## config.mk

```make
export PLATFORM = ihp-sg13g2
export DESIGN_NAME = button_conditioner
export DESIGN_NICKNAME = d
export VERILOG_FILES = /design/src/rtl/button_conditioner.sv
export SDC_FILE = /design/constraint.sdc
export NUM_CORES = 1
export LEC_CHECK = 0
export BUFFER_PORTS_ARGS = -buffer_cell sg13g2_buf_2
export CAP_MARGIN = 20
export CORE_UTILIZATION = 32
export CTS_CLUSTER_SIZE = 6
export DETAILED_ROUTE_END_ITERATION = 10
export SETUP_SLACK_MARGIN = 0.02
export SLEW_MARGIN = 30
export SYNTH_ARGS = -nofsm -noshare
export SYNTH_HDL_FRONTEND = slang
export SYNTH_SLANG_ARGS = --single-unit
```

## constraint.sdc

```tcl
create_clock -name clk -period 2.5 [get_ports clk]
set_clock_uncertainty 0.05 [all_clocks]
set_input_delay 0.5 -clock clk [delete_from_list [all_inputs] [get_ports clk]]
set_output_delay 0.5 -clock clk [all_outputs]
set_load 0.005 [all_outputs]
```

## src/rtl/button_conditioner.sv

```systemverilog
// -----------------------------------------------------------------------------
// button_conditioner
//   Conditions two asynchronous, bouncing push-button inputs. Each channel is
//   synchronized, debounced by its own 4-state FSM and checked for long
//   presses. Press events from both channels share one arbiter, so push_pulse
//   has at most one bit set in any cycle.
//
// Ports
//   clk         : single clock, rising edge
//   reset       : synchronous, active-high reset
//   push_raw    : [1:0] asynchronous raw button inputs, 1 = pressed
//   push_level  : [1:0] debounced button level per channel
//   push_pulse  : [1:0] one-cycle press pulse, never 2'b11
//   long_pulse  : [1:0] one-cycle pulse when a press has lasted LONG_CYCLES
//   dbg_state_o : [3:0] per-channel FSM state, {ch1, ch0}, 2 bits each
//
// Handshake
//   There is no valid/ready flow control. Each output pulse is a single-cycle
//   event that the consumer must sample in the cycle it is high.
// -----------------------------------------------------------------------------
module button_conditioner #(
  parameter int unsigned DEBOUNCE_CYCLES = 1_300_000,
  parameter int unsigned LONG_CYCLES     = 130_000_000
) (
  input  logic       clk,
  input  logic       reset,
  input  logic [1:0] push_raw,
  output logic [1:0] push_level,
  output logic [1:0] push_pulse,
  output logic [1:0] long_pulse,
  output logic [3:0] dbg_state_o
);

  typedef enum logic [1:0] {
    RELEASED     = 2'd0,
    PRESS_WAIT   = 2'd1,
    PRESSED      = 2'd2,
    RELEASE_WAIT = 2'd3
  } state_e;

  localparam logic [31:0] DEB_M1   = 32'(DEBOUNCE_CYCLES - 1);
  localparam logic [31:0] LONG_M1  = 32'(LONG_CYCLES - 1);
  localparam logic [31:0] LONG_MAX = 32'(LONG_CYCLES);

  // Two-flop synchronizer for both raw inputs.
  logic [1:0] sync1_q;
  logic [1:0] sync2_q;

  always_ff @(posedge clk) begin
    if (reset) begin
      sync1_q <= '0;
      sync2_q <= '0;
    end else begin
      sync1_q <= push_raw;
      sync2_q <= sync1_q;
    end
  end

  logic [1:0] req_w;
  logic [1:0] level_w;
  logic [1:0] long_w;

  for (genvar ch = 0; ch < 2; ch++) begin : g_chan
    state_e      state_q;
    logic [31:0] cnt_q;
    logic        level_q;
    logic        req_q;
    logic        long_q;
    logic        fired_q;
    logic        synced;
    logic [31:0] cnt_inc;

    assign synced  = sync2_q[ch];
    assign cnt_inc = cnt_q + 32'd1;

    // The debounce checks compare the incremented count, so the transition
    // edge is the one on which the counter would reach DEBOUNCE_CYCLES-1.
    // That places push_level DEBOUNCE_CYCLES cycles after the synced edge.
    always_ff @(posedge clk) begin
      if (reset) begin
        state_q <= RELEASED;
        cnt_q   <= '0;
        level_q <= 1'b0;
        req_q   <= 1'b0;
        long_q  <= 1'b0;
        fired_q <= 1'b0;
      end else begin
        req_q  <= 1'b0;
        long_q <= 1'b0;
        case (state_q)
          RELEASED: begin
            if (synced) begin
              state_q <= PRESS_WAIT;
              cnt_q   <= '0;
            end
          end
          PRESS_WAIT: begin
            if (!synced) begin
              state_q <= RELEASED;
              cnt_q   <= '0;
            end else if (cnt_inc >= DEB_M1) begin
              state_q <= PRESSED;
              level_q <= 1'b1;
              req_q   <= 1'b1;
              cnt_q   <= '0;
              fired_q <= 1'b0;
            end else begin
              cnt_q <= cnt_inc;
            end
          end
          PRESSED: begin
            if (!synced) begin
              state_q <= RELEASE_WAIT;
              cnt_q   <= '0;
            end else begin
              // fired_q survives release bounces, so one press fires once.
              if (cnt_q == LONG_M1 && !fired_q) begin
                long_q  <= 1'b1;
                fired_q <= 1'b1;
              end
              if (cnt_q < LONG_MAX) begin
                cnt_q <= cnt_inc;
              end
            end
          end
          RELEASE_WAIT: begin
            if (synced) begin
              state_q <= PRESSED;
              cnt_q   <= '0;
            end else if (cnt_inc >= DEB_M1) begin
              state_q <= RELEASED;
              level_q <= 1'b0;
              cnt_q   <= '0;
            end else begin
              cnt_q <= cnt_inc;
            end
          end
          default: begin
            state_q <= RELEASED;
            cnt_q   <= '0;
          end
        endcase
      end
    end

    assign req_w[ch]                  = req_q;
    assign level_w[ch]                = level_q;
    assign long_w[ch]                 = long_q;
    assign dbg_state_o[2*ch+1 : 2*ch] = state_q;
  end

  // Arbiter: pending requests are served before new ones; channel 0 wins ties.
  // A new request on a channel that already has one pending is absorbed into
  // that pending flag, so at most one request per channel is ever deferred.
  logic [1:0] pend_q;
  logic [1:0] pend_d;
  logic [1:0] grant_d;
  logic [1:0] pulse_q;

  always_comb begin
    grant_d = 2'b00;
    if (pend_q[0]) begin
      grant_d = 2'b01;
    end else if (pend_q[1]) begin
      grant_d = 2'b10;
    end else if (req_w[0]) begin
      grant_d = 2'b01;
    end else if (req_w[1]) begin
      grant_d = 2'b10;
    end
    pend_d = (req_w | pend_q) & ~grant_d;
  end

  always_ff @(posedge clk) begin
    if (reset) begin
      pend_q  <= '0;
      pulse_q <= '0;
    end else begin
      pend_q  <= pend_d;
      pulse_q <= grant_d;
    end
  end

  assign push_level = level_w;
  assign push_pulse = pulse_q;
  assign long_pulse = long_w;

endmodule

```

==> impl.org, run 1 <==
** Detailed routing
- Count of unresolved DRC violations after routing :: 0
- Wires add up to 17000 um.
- Once detail routing completed, the nets flagged for antenna violations numbered 0.
- Wire length per cell :: 22.8 um
- Vias after detailed routing :: 4552
- Top layer used by detailed routing :: Metal5
- Routed length on Metal2 :: 8680 um
- Total iterations of the first detailed-routing run :: 4
- Vias per cell :: 6.10
- Detailed router's first-iteration violation count :: 222
- Metal4 wire length :: 609 um
- In the detailed route, the total length drawn on Metal3 is 7690 um.

** CTS
- Clock-pin slew was measured on the worst setup and hold paths at 0.03 ns.
- For the worst-skew pair, the clock arrives at the later sink with an insertion delay of 0.31 ns.
- Root Buffer :: sg13g2_buf_8
- The clock tree synthesis step divided the H-tree into 4 levels.
- Post-cts gate resize count :: 0
- Buffer levels on the longest clock path :: 2
- In this run, CTS created clock tree buffers numbering 17.
- Buffer count from post-CTS setup fixing :: 0
- Sink Count :: 84
- Hold buffer count at CTS :: 0
- TritonCTS built the clock tree.

** Logic synthesis
- Portion of netlist area occupied by mux cells :: 1.32%
- The synthesized netlist devotes 12.4% of its cell area to compound gates.
- After Yosys synthesis, XOR and XNOR cells account for 3.12% of the synthesized area.
- For this run, the number of Yosys warnings is 1.
- After synthesis, the largest family of logic cells by area is simple AND/OR/NAND/NOR gates.
- Simple-gate share of the synthesized area :: 32.7%
- In the synthesized netlist, the number of instances is 651.
- The number of different library cells used by synthesis comes to 38.
- In this run, synthesis produced a sequential element count of 84.
- Synthesized area per cell :: 15.0 um^2
- The mapped netlist covers 0.00978 mm^2.
- Sequential-to-total area share from yosys stat :: 42.1%

** Placement
- Cell Count Post-Placement :: 717
- The congestion estimate from routability-driven global placement came to 0.460.
- The HPWL after detailed placement is 12900 um.
- Buffers placed on the I/O ports in this run total 13.
- Before CTS, the worst setup slack after placement is 0.320 ns.

** Finish
- P&R area growth vs syn :: 11.5%
- Number of diodes added for antenna fixing :: 0
- Fill cells in the final layout number 1926.
- NumNets Final :: 740
- Number of standard cells in the final layout excluding fillers :: 746
- Proportion of layout cells with a drive suffix above 1 :: 6.30%
- Area occupied by registers :: 0.00412 mm^2
- In the final layout, the multi-input gates occupy 0.00484 mm^2.

** STA
- Setup violations remaining at the end of the flow were counted as 0.
- The worst path meets setup with 0.252 ns of slack.
- Pin slew with the least headroom to its limit :: 0.359 ns
- Setup repair after global routing left no endpoint under its margin.
- The max-fanout violation count came to 1.
- Static timing analysis puts the maximum clock frequency at 445 MHz.
- Final period demand of the worst path :: 2.25 ns
- Normalized max-slew margin :: 85.7%
- Final number of max-transition violations :: 0
- Of the available clock period, the critical path in the final layout requires 89.9%.
- Fin Setup TNS :: 0 ns
- The number of hold violations in the final report was 0.

** Hold path
- Worst Hold Class :: flop to flop

** Run
- Max-cap violations in this run came to 0.

** Critical path
- At the worst endpoint, the required time is 2.63 ns.
- Of all nets on the critical path, the largest fanout is 7.
- The critical path in this run is classified as flop to flop.
- STA classifies the critical path endpoint as a flop.
- The worst setup path is launched from a flop.
- Arrival time worst endpoint :: 2.38 ns

** Floorplan
- After floorplanning, the core was sized to cover 0.0296 mm^2.
- During I/O placement, the number of pins put on the boundary was 14.
- Row count :: 45
- DIE HEIGHT :: 210 um
- The flow inserted 0 tap cells.
- The die is 210 um wide.
- The die covers 0.0440 mm^2.
- Initial Util :: 33.0%

** Power and ir drop
- Dividing total power by cell area gives a power density of 306 mW/mm^2.
- VDD sags by at most 14.2 mV.
- In this run the static leakage power is 1210 nW.

** GRT
- GRT Util Overall :: 5.31%
- The total overflow left after global routing is 0.
- Antenna violations before repair :: 0
- Vias in the first global route :: 4458
- First-pass GRT wire length :: 27500 um
- Largest net degree at the start of global routing :: 17

** Run status
- The flow ran to the end, but the final reports show violations.
- The final reports fail on fanout limit.
## cell usage in the layout (no fill, tap or decap), types with 12 or more instances in the layout
master           synthesis  layout
sg13g2_nand2_1          50      50
sg13g2_a21oi_1          28      28
sg13g2_and2_1           44      44
sg13g2_and3_1           17      17
sg13g2_buf_1            33      28
sg13g2_nor2_1           36      36
sg13g2_a21o_1           28      28
sg13g2_nor4_1           23      23
sg13g2_buf_2            12      15
sg13g2_nand4_1          29      29
sg13g2_nand3_1          34      34
sg13g2_dfrbpq_1         84      84
sg13g2_nor3_1           34      34
sg13g2_xnor2_1          12      12
sg13g2_nor2b_1          12      12
sg13g2_inv_1            34      46
sg13g2_buf_16            0      16
sg13g2_tiehi             1      84
sg13g2_o21ai_1          39      39
## Yosys cell counts
master | number | share of area, %
sg13g2_nor2_2 | 4 | 0.45
sg13g2_nand2_1 | 50 | 3.7
sg13g2_nand2b_2 | 1 | 0.15
sg13g2_or4_1 | 8 | 1.2
sg13g2_buf_2 | 12 | 1.1
sg13g2_tiehi | 1 | 0.074
sg13g2_and2_1 | 44 | 4.1
sg13g2_nand3b_1 | 3 | 0.39
sg13g2_or3_1 | 6 | 0.78
sg13g2_xnor2_1 | 12 | 1.8
sg13g2_buf_4 | 8 | 1.2
sg13g2_a21oi_1 | 28 | 2.6
sg13g2_nand2b_1 | 8 | 0.74
sg13g2_nand3_1 | 34 | 3.2
sg13g2_inv_1 | 34 | 1.9
sg13g2_buf_1 | 33 | 2.4
sg13g2_mux2_1 | 6 | 1.1
sg13g2_nand4_1 | 29 | 3.2
sg13g2_or2_2 | 1 | 0.11
sg13g2_nor3_2 | 2 | 0.33
sg13g2_mux2_2 | 1 | 0.20
sg13g2_nor2_1 | 36 | 2.7
sg13g2_and4_1 | 8 | 1.2
sg13g2_a21oi_2 | 1 | 0.15
sg13g2_nor3_1 | 34 | 3.2
sg13g2_xor2_1 | 9 | 1.3
sg13g2_a21o_1 | 28 | 3.6
sg13g2_buf_8 | 7 | 1.7
sg13g2_and3_1 | 17 | 2.2
sg13g2_o21ai_1 | 39 | 3.6
sg13g2_nor4_1 | 23 | 2.6
sg13g2_a221oi_1 | 11 | 1.6
sg13g2_dfrbpq_1 | 84 | 42
sg13g2_or2_1 | 5 | 0.46
sg13g2_a22oi_1 | 7 | 0.78
sg13g2_and4_2 | 2 | 0.33
sg13g2_nor4_2 | 3 | 0.67
sg13g2_nor2b_1 | 12 | 1.1
## worst max-delay path, stage by stage (launching register included)
cell	delay, ns
sg13g2_dfrbpq_1	0.23
sg13g2_nand3_1	0.25
sg13g2_nor4_2	0.32
sg13g2_nand4_1	0.18
sg13g2_a22oi_1	0.23
sg13g2_and4_1	0.23
sg13g2_a22oi_1	0.16
sg13g2_buf_1	0.20
sg13g2_nor4_1	0.19
sg13g2_a21o_1	0.11
## where the power goes
group | internal [mW] | total [mW] | switching, mW
logic | 0.0227 | 0.0786 | 0.0559
clock network | 0.973 | 1.42 | 0.449
registers | 1.83 | 1.83 | 0.00604
## registers in the layout, indices dropped and copies added, names as in the netlist
name and flops:
g_chan.level_q 2, g_chan.state_q 4, g_chan.req_q 2, pend_q 2
push_pulse 2, sync1_q 2, g_chan.fired_q 2, sync2_q 2
g_chan.long_q 2, g_chan.cnt_q 64
## final cells by class
type	instances	area share, %
Timing Repair Buffer	43	3.11
Tie cell	84	5.59
Sequential cell	84	37.7
Clock inverter	12	0.599
Inverter	34	1.70
Clock buffer	17	6.87
Multi-Input combinational cell	472	44.4
## path summary, 6_finish.rpt
kind	start	to	slack, ns	cells past startpoint
worst min-delay path	sync1_q[1]	sync2_q[1]	0.21	1
worst max-delay path	g_chan[1].cnt_q[2]	g_chan[1].cnt_q[6]	0.25	9
worst max register to register	g_chan[1].cnt_q[2]	g_chan[1].cnt_q[6]	0.25	9
worst min register to register	sync1_q[1]	sync2_q[1]	0.21	1
## per-stage QoR
stage	hold WS, ns	utilization, %	total power, mW	area, um^2
6_report	0.213	36.8	3.33	10900
5_1_grt	0.217	36.8	3.44	10900
4_1_cts	0.218	36.8	3.37	10900
3_5_place_dp	0.208	34.0	1.93	10100
3_3_place_gp	0.199	34.0	1.93	10100
2_1_floorplan	0.196	-	1.91	10400
## cell families (layout without fill, tap and decap cells)
group	after synthesis	after routing
xor+xnor	21	21
flops	84	84
mux	7	7
other cells	1	84
buf+inv	94	106
compound gates	114	114
simple gates	330	330
## per-layer routing
layer,vias to the layer above,global-route usage [%]
Metal5,-,0
Metal4,4,0
Metal3,96,8.73
Metal2,2008,13.0
Metal1,2444,-
No activity file was read; power rests on OpenSTA's default activity.
==> inputs of run 2 (changes only) <==
--- a/config.mk
+++ b/config.mk
@@ -5,6 +5,7 @@
 export SDC_FILE = /design/constraint.sdc
 export NUM_CORES = 1
 export LEC_CHECK = 0
+export ABC_AREA = 1
 export BUFFER_PORTS_ARGS = -buffer_cell sg13g2_buf_2
 export CAP_MARGIN = 20
 export CORE_UTILIZATION = 32
==> run 2 against run 1 <==
  * The flow still finishes with violations (fanout limit)
  * Global-route usage decreased by 0.27 points
  * Hold slack got worse by 0.0043 ns
  * Synthesized cell count increased by 8.8%
  * Cell count increased by 18%
  * Sequential power about the same
  * Register-to-register slack got worse by 0.15 ns
  * Area after synthesis decreased by 2.0%
  * Maximum frequency decreased by 6.3%
  * Non-clock buffer count increased by 48
  * Critical path depth increased by 10
  * Die area decreased by 1.6%
  * Critical path type unchanged
==> impl.org, run 2 <==
** GRT
- Vias in the first global route :: 4655
- Antenna violations before repair :: 0
- GRT Util Overall :: 5.04%
- First-pass GRT wire length :: 26000 um
- Entering global routing, the biggest net connects 17 pins.
- Overflow left after global routing :: 0

** STA
- Max-fanout violation count :: 1
- Setup violations remaining at the end of the flow were counted as 0.
- The number of hold violations in the final report was 0.
- In this run the tightest slew margin relative to its limit is 87.1%.
- Across all hold checks on the routed design, the worst slack comes to 0.208 ns.
- The routed design could run at a clock period as short as 2.40 ns.
- Summed over all failing endpoints, the final setup total negative slack is 0 ns.
- RSZ-0062 raised after global routing :: yes
- Final number of max-transition violations :: 0
- In the finished design, the share of the clock period the worst path needs comes to 95.9%.
- For this run, the top clock speed supported by timing is 417 MHz.
- Worst Slack Setup Final :: 0.102 ns
- At the pin with the least slew margin, the transition time is 0.325 ns.

** Logic synthesis
- The cell count after synthesis came out at 708.
- Register bit count reported by yosys :: 84
- The average instance in the mapped netlist occupies 13.5 um^2.
- Synth warn :: 1
- Sorting the synthesized cells by area gives the leading types as sg13g2_dfrbpq_1 43%, sg13g2_nand2_1 11%, sg13g2_nand3_1 6.9%.
- Share of the synthesized area in the top cell type :: 42.9%
- Sequential-to-total area share from yosys stat :: 42.9%
- Among all flip-flop cells after synthesis, the most frequent one is sg13g2_dfrbpq_1.
- Count leader, synth :: sg13g2_nand2_1
- In this run, distinct cell masters in the synthesized netlist total 31.
- Of all cell types, the one taking the most synthesized area is sg13g2_dfrbpq_1.
- The synthesized netlist occupies a cell area of 0.00959 mm^2.
- In the synthesized netlist, the cells that appear most often are 147 x sg13g2_nand2_1, 91 x sg13g2_inv_1, 84 x sg13g2_dfrbpq_1, 73 x sg13g2_nand3_1, 63 x sg13g2_a21oi_1.

** Finish
- Proportion of layout cells with a drive suffix above 1 :: 11.6%
- Fill cells in the final layout number 1905.
- Largest Register :: g_chan.cnt_q
- Area occupied by registers :: 0.00413 mm^2
- Largest registers in the final layout :: g_chan.cnt_q: 64 flops, g_chan.state_q: 4 flops
- The register with the most flip-flops in the layout has 64 of them.
- The library cell used most frequently in the layout, excluding fill and tap cells, is sg13g2_nand2_1.
- Final instance area :: 0.0115 mm^2
- Most used cells in the layout excluding fill and tap cells :: 142 x sg13g2_nand2_1, 102 x sg13g2_inv_1, 84 x sg13g2_tiehi
- At the end of the flow, the number of nets in the layout was 871.
- P&R area growth vs syn :: 19.6%
- Number of diodes added for antenna fixing :: 0
- Multi-input gate area in the final layout :: 0.00462 mm^2

** Power and ir drop
- VDD sags by at most 19.7 mV.
- Power per standard cell area :: 292 mW/mm^2
- For this design the static power due to leakage is 1160 nW.
- Final total power :: 3.35 mW

** Critical path
- Category of the critical setup timing path :: flop to flop
- Worst reg2reg path startpoint :: g_chan[1].cnt_q[2]
- The largest single stage delay on the critical path is 0.20 ns.
- Across all register-to-register paths, the minimum setup slack is 0.10 ns.
- Worst setup path startpoint :: g_chan[1].cnt_q[2]
- The number of buffers and inverters on the critical path is 3.
- Cell-by-cell listing of the critical path :: nand2_2 -> nor2b_2 -> nand4_1 -> nor3_2 -> nand4_1 -> nor3_2 -> nand2_2 -> nor3_2 -> xnor2_1 -> inv_2 -> nor2_2 -> nand3_1 -> nor2_2 -> nand3_1 -> nand2_2 -> buf_8 -> buf_1 -> nand2_2 -> a21oi_2
- For the worst setup path, the data required time is 2.62 ns.
- Most repeated library cell on the critical path :: sg13g2_nand2_2
- Worst setup EP type :: flop
- In this design, the largest share of critical-path delay is due to simple AND/OR/NAND/NOR gates.
- Among all stages on the critical path, the largest delay is contributed by sg13g2_nand4_1.
- STA puts the critical path data arrival time at 2.52 ns.
- Crit path launch type :: flop
- Max Fanout on Critical Path :: 6

** Detailed routing
- Count of unresolved DRC violations after routing :: 0
- After the first detailed-routing iteration, the DRC count stood at 196.
- Post-detailed-routing wire length :: 15900 um
- Vias after detailed routing :: 4720
- The count of nets left with antenna violations once routing finished came out at 0.
- Dividing the detail-routed wire length by the instance count gives 18.1 um.
- Dividing the detail-routed via count by the number of cells gives 5.38.
- The pre-antenna-repair detailed-routing pass consisted of 4 iterations.

** CTS
- CTS tree :: built
- Worst-path clk slew :: 0.03 ns
- TritonCTS buffer count :: 17
- Sink Count :: 84
- CTS placed an instance of sg13g2_buf_8 at the clock tree root.
- Clock latency on the worst-skew pair :: 0.29 ns
- Buffer levels on the longest clock path :: 2
- The clock tree synthesis step divided the H-tree into 4 levels.

** Floorplan
- Measured along the y axis, the die boundary spans 208 um.
- Number of well-tap cells placed :: 0
- Die W :: 208 um
- Row count :: 45
- Die outline area :: 0.0433 mm^2
- The total area inside the core boundary comes to 0.0294 mm^2.
- In this run the count of I/O pins placed on the die edge is 14.
- Initial Util :: 32.6%

** Hold path
- Worst min-delay path startpoint :: sync1_q[1]
- Worst Hold Class :: flop to flop

** Placement
- Final RePlAce weighted congestion :: 0.446
- Count of port buffers added during placement :: 13
- Summed over all nets, the half-perimeter wirelength after detailed placement is 12100 um.
- Summing all placed instances gives a cell area of 0.0102 mm^2.
- Timing analysis after detailed placement gives a worst setup slack of 0.00519 ns.

** Run status
- Outcome :: finished with violations
- The checks that failed: fanout limit.

** Run
- The tool flagged a number of max-cap violations equal to 0.
[run 2: repair_timing]
item	4_1_cts	5_1_grt
pin swaps	0	20
gates resized for setup	1	33
setup buffers	4	33
endpoints found under the setup margin	3	47
hold buffers	0	0
[run 2: path summary, 6_finish.rpt]
path / end / depth (start not counted)
setup / recovery: g_chan[1].cnt_q[0] / 19
hold / removal: sync2_q[1] / 1
setup reg to reg: g_chan[1].cnt_q[0] / 19
hold reg to reg: sync2_q[1] / 1
[run 2: through the flow]
| stage | std cells | utilization (%) |
|---|---|---|
| finish | 877 | 39.0 |
| global route | 877 | 39.0 |
| CTS | 844 | 37.7 |
| detailed placement | 811 | 34.8 |
| global placement | 811 | 34.8 |
| floorplan | 791 | - |
[run 2: power by group]
part	switching (mW)	total (mW)	internal (mW)
registers	0.00288	1.83	1.83
logic	0.0820	0.106	0.0242
clock network	0.443	1.41	0.971
total	0.527	3.35	2.82
[run 2: final cells by class]
cell class	instances	share of cell area [%]
flip-flops and latches	84	36.0
tie cells	84	5.32
inverters	94	4.56
clock buffers	17	6.53
multi-input cells	495	40.3
repair buffers	91	6.71
clock inverters	12	0.570
[run 2: cells by family after synthesis]
family / count (synthesis) / synth area share, %
simple gates: 380 / 34.7
xor+xnor: 23 / 3.48
compound gates: 92 / 9.22
other cells: 1 / 0.0757
buf+inv: 128 / 9.61
flops: 84 / 42.9
[run 2: layer usage]
layer	wire [um]	global-route usage (%)	vias up
Metal1	-	-	2619
Metal5	36	0	-
Metal3	6390	7.88	71
Metal4	485	0.0307	2
Metal2	8950	12.8	2028
[run 2: worst register-to-register path: cells and delay by family (launching register included)]
kind / cells / stage delay, ns
xor+xnor: 1 / 0.14
compound gates: 1 / 0.06
buf+inv: 3 / 0.23
simple gates: 14 / 1.60
flops: 1 / 0.19
==> inputs of run 3 (changes only) <==
--- a/config.mk
+++ b/config.mk
@@ -5,12 +5,13 @@
 export SDC_FILE = /design/constraint.sdc
 export NUM_CORES = 1
 export LEC_CHECK = 0
-export ABC_AREA = 1
+export ABC_AREA = 0
 export BUFFER_PORTS_ARGS = -buffer_cell sg13g2_buf_2
-export CAP_MARGIN = 20
+export CAP_MARGIN = 15
 export CORE_UTILIZATION = 32
 export CTS_CLUSTER_SIZE = 6
 export DETAILED_ROUTE_END_ITERATION = 10
+export MAX_ROUTING_LAYER = Metal4
 export SETUP_SLACK_MARGIN = 0.02
 export SLEW_MARGIN = 30
 export SYNTH_ARGS = -nofsm -noshare
==> run 3 against run 2 <==
  * The flow still finishes with violations (fanout limit)
  * Maximum frequency is 7.8% higher
  * Critical path type unchanged
  * Sequential cell count is the same
  * Design area down 4.9%
  * Routed wire length is 7.4% higher
  * Critical endpoint is now g_chan[1].cnt_q[6]
==> impl.org, run 3 (synthesized netlist as in run 1, its figures left out) <==
** STA
- Fin Setup TNS :: 0 ns
- The number of hold violations in the final report was 0.
- The max-fanout violation count is 1.
- Dividing the final minimum period by the clock period gives 89.0%.
- For the pin with the worst max-slew slack, the measured transition is 0.367 ns.
- The routed design could run at a clock period as short as 2.23 ns.
- F_max :: 449 MHz
- In this run the tightest slew margin relative to its limit is 85.4%.
- Setup violations remaining at the end of the flow were counted as 0.
- Once routing completed, OpenROAD measured the worst setup slack at 0.275 ns.
- Final number of max-transition violations :: 0
- RSZ-0062 raised after global routing :: no
- Worst hold slack across all endpoints :: 0.215 ns

** Finish
- Max reg flops :: 64
- After filler insertion, the fill cell instance count of the layout stands at 1926.
- Largest Register :: g_chan.cnt_q
- Proportion of layout cells with a drive suffix above 1 :: 6.30%
- The largest registers in the layout are g_chan.cnt_q: 64 flops, g_chan.state_q: 4 flops.
- Number of diodes added for antenna fixing :: 0
- NumNets Final :: 740
- Final Core Density :: 36.8%
- The area growth from synthesis to layout is 11.5%.
- In the layout the commonest cells are 84 x sg13g2_dfrbpq_1, 84 x sg13g2_tiehi, 50 x sg13g2_nand2_1.

** GRT
- Largest net degree at the start of global routing :: 17
- Global routing finished with a remaining overflow of 0.
- The number of antenna violations at the first check in global routing was 0.
- The first global-routing pass estimated 27600 um of wire.
- GRT Util Overall :: 7.38%
- Vias in the first global route :: 4484

** Critical path
- The critical path is of the flop to flop type.
- FF-to-FF path depth :: 9
- Critical Path RT :: 2.63 ns
- Worst setup path startpoint :: g_chan[1].cnt_q[2]
- Max Fanout on Critical Path :: 7
- Worst reg2reg path startpoint :: g_chan[1].cnt_q[2]
- In this run the critical register-to-register path is captured at g_chan[1].cnt_q[6].
- Data arrives at the worst endpoint at 2.35 ns.
- STA classifies the critical path startpoint as a flop.
- In this run the register-to-register setup slack is 0.27 ns.
- The worst setup path is captured at a flop.
- Crit path to :: g_chan[1].cnt_q[6]

** Detailed routing
- After detailed routing, the number of remaining DRC violations is 0.
- Post-detailed-routing wire length :: 17000 um
- Total iterations of the first detailed-routing run :: 4
- Vias per cell :: 6.12
- Metal4 wire length :: 671 um
- Remaining antenna violation count :: 0
- The detailed router put a total of 8640 um of wire on Metal2.
- Vias after detailed routing :: 4562
- Summed over all nets, wire length on Metal3 after detailed routing comes to 7720 um.
- Wire length per cell :: 22.8 um
- The detailed router finished its first iteration with 248 violations.

** Power and ir drop
- Worst vdd rail ir drop :: 14.2 mV
- Power per standard cell area :: 305 mW/mm^2
- The analysis attributes to cell leakage a power of 1210 nW.
- Summed over all nets, the switching power comes to 509 uW.
- Cell internal power dissipation :: 2.82 mW
- Per report_power, the combinational group accounts for 2.4% of the total.
- Of the total power, the share spent switching nets is 15.3%.
- Of the total power, registers draw 55.0%.
- The clock network accounts for 42.6% of the total power.

** CTS
- CTS tree :: built
- The clock reaches the later pin of the worst-skew pair after 0.31 ns.
- After clock tree synthesis, the setup repair step added 0 buffers.
- Hold buffer count at CTS :: 0
- Sink Count :: 84
- # H-tree levels :: 4
- Clock-pin slew was measured on the worst setup and hold paths at 0.03 ns.
- Buffers inserted during clock tree synthesis total 17.
- Post-cts gate resize count :: 0
- Buffer levels on the longest clock path :: 2
- CTS placed an instance of sg13g2_buf_8 at the clock tree root.

** Floorplan
- The floorplan has 45 rows.
- Die W :: 210 um
- Number of well-tap cells placed :: 0
- The floorplan step defined a core boundary enclosing 0.0296 mm^2.
- In this run the vertical extent of the chip is 210 um.
- 14 I/O pins were placed.
- Initial Util :: 33.0%
- The die covers 0.0440 mm^2.

** Run status
- Violated checks :: fanout limit
- The flow ran to the end, but the final reports show violations.

** Placement
- Input and output buffers added on the ports amount to 13.
- Worst slack at placement :: 0.320 ns
- The HPWL after detailed placement is 12900 um.
- Final RePlAce weighted congestion :: 0.565

** Hold path
- The path class of the tightest hold or removal check is flop to flop.
- WHS Path Cells :: 1

** Run
- Maxcap violations :: 0
==> run 3: cell types whose count changed in the layout (fill, tap and decap cells not counted), moves of 16 or more <==
cell	delta
sg13g2_o21ai_1	+20
sg13g2_and2_1	+42
sg13g2_buf_1	-43
sg13g2_a21o_1	+27
sg13g2_nor4_1	+22
sg13g2_nand3_1	-39
sg13g2_nor3_2	-16
sg13g2_inv_1	-56
sg13g2_nand2_1	-92
sg13g2_a21oi_1	-34
==> run 3: layout make-up <==
class,count,area [um^2],area share [%]
timing repair buffer,43,339,3.11
inverter,34,185,1.70
sequential,84,4120,37.7
clock buffer,17,749,6.87
tie,84,610,5.59
clock inverter,12,65.3,0.599
multi-input combinational,472,4840,44.4
==> run 3: power by group through the flow <==
stage          Clock (mW)  Sequential, mW  Combinational [mW]
4_1_cts              1.46            1.83              0.0783
3_5_place_dp            0            1.85              0.0781
5_1_grt              1.52            1.83              0.0913
2_1_floorplan           0            1.85              0.0599
6_report             1.42            1.83              0.0789
3_3_place_gp            0            1.85              0.0786
==> run 3: layer usage <==
layer | vias to the layer above | global-route usage [%] | part of all wire, %
Metal1 | 2444 | - | -
Metal2 | 2022 | 13.0 | 51
Metal3 | 96 | 8.72 | 45
Metal4 | 0 | 0 | 3.9
Metal5 | - | - | 0
==> run 3: critical path, stage by stage (launching register included) <==
cell	delay [ns]
sg13g2_dfrbpq_1	0.23
sg13g2_nand3_1	0.26
sg13g2_nor4_2	0.31
sg13g2_nand4_1	0.17
sg13g2_a22oi_1	0.23
sg13g2_and4_1	0.23
sg13g2_a22oi_1	0.16
sg13g2_buf_1	0.19
sg13g2_nor4_1	0.18
sg13g2_a21o_1	0.11
==> run 3: worst min path at each step <==
stage               startpoint         end  slack [ns]
floorplan           sync1_q[0]  sync2_q[0]        0.20
global placement    sync1_q[1]  sync2_q[1]        0.20
detailed placement  sync1_q[1]  sync2_q[1]        0.21
CTS                 sync1_q[1]  sync2_q[1]        0.22
global route        sync1_q[1]  sync2_q[1]        0.22
finish              sync1_q[1]  sync2_q[1]        0.22
==> run 3: stage by stage <==
stage | instances | area, um^2 | power, mW
after floorplan | 734 | 10400 | 1.91
after global placement | 717 | 10100 | 1.93
after detailed placement | 717 | 10100 | 1.93
after CTS | 746 | 10900 | 3.37
after global routing | 746 | 10900 | 3.44
final | 746 | 10900 | 3.33
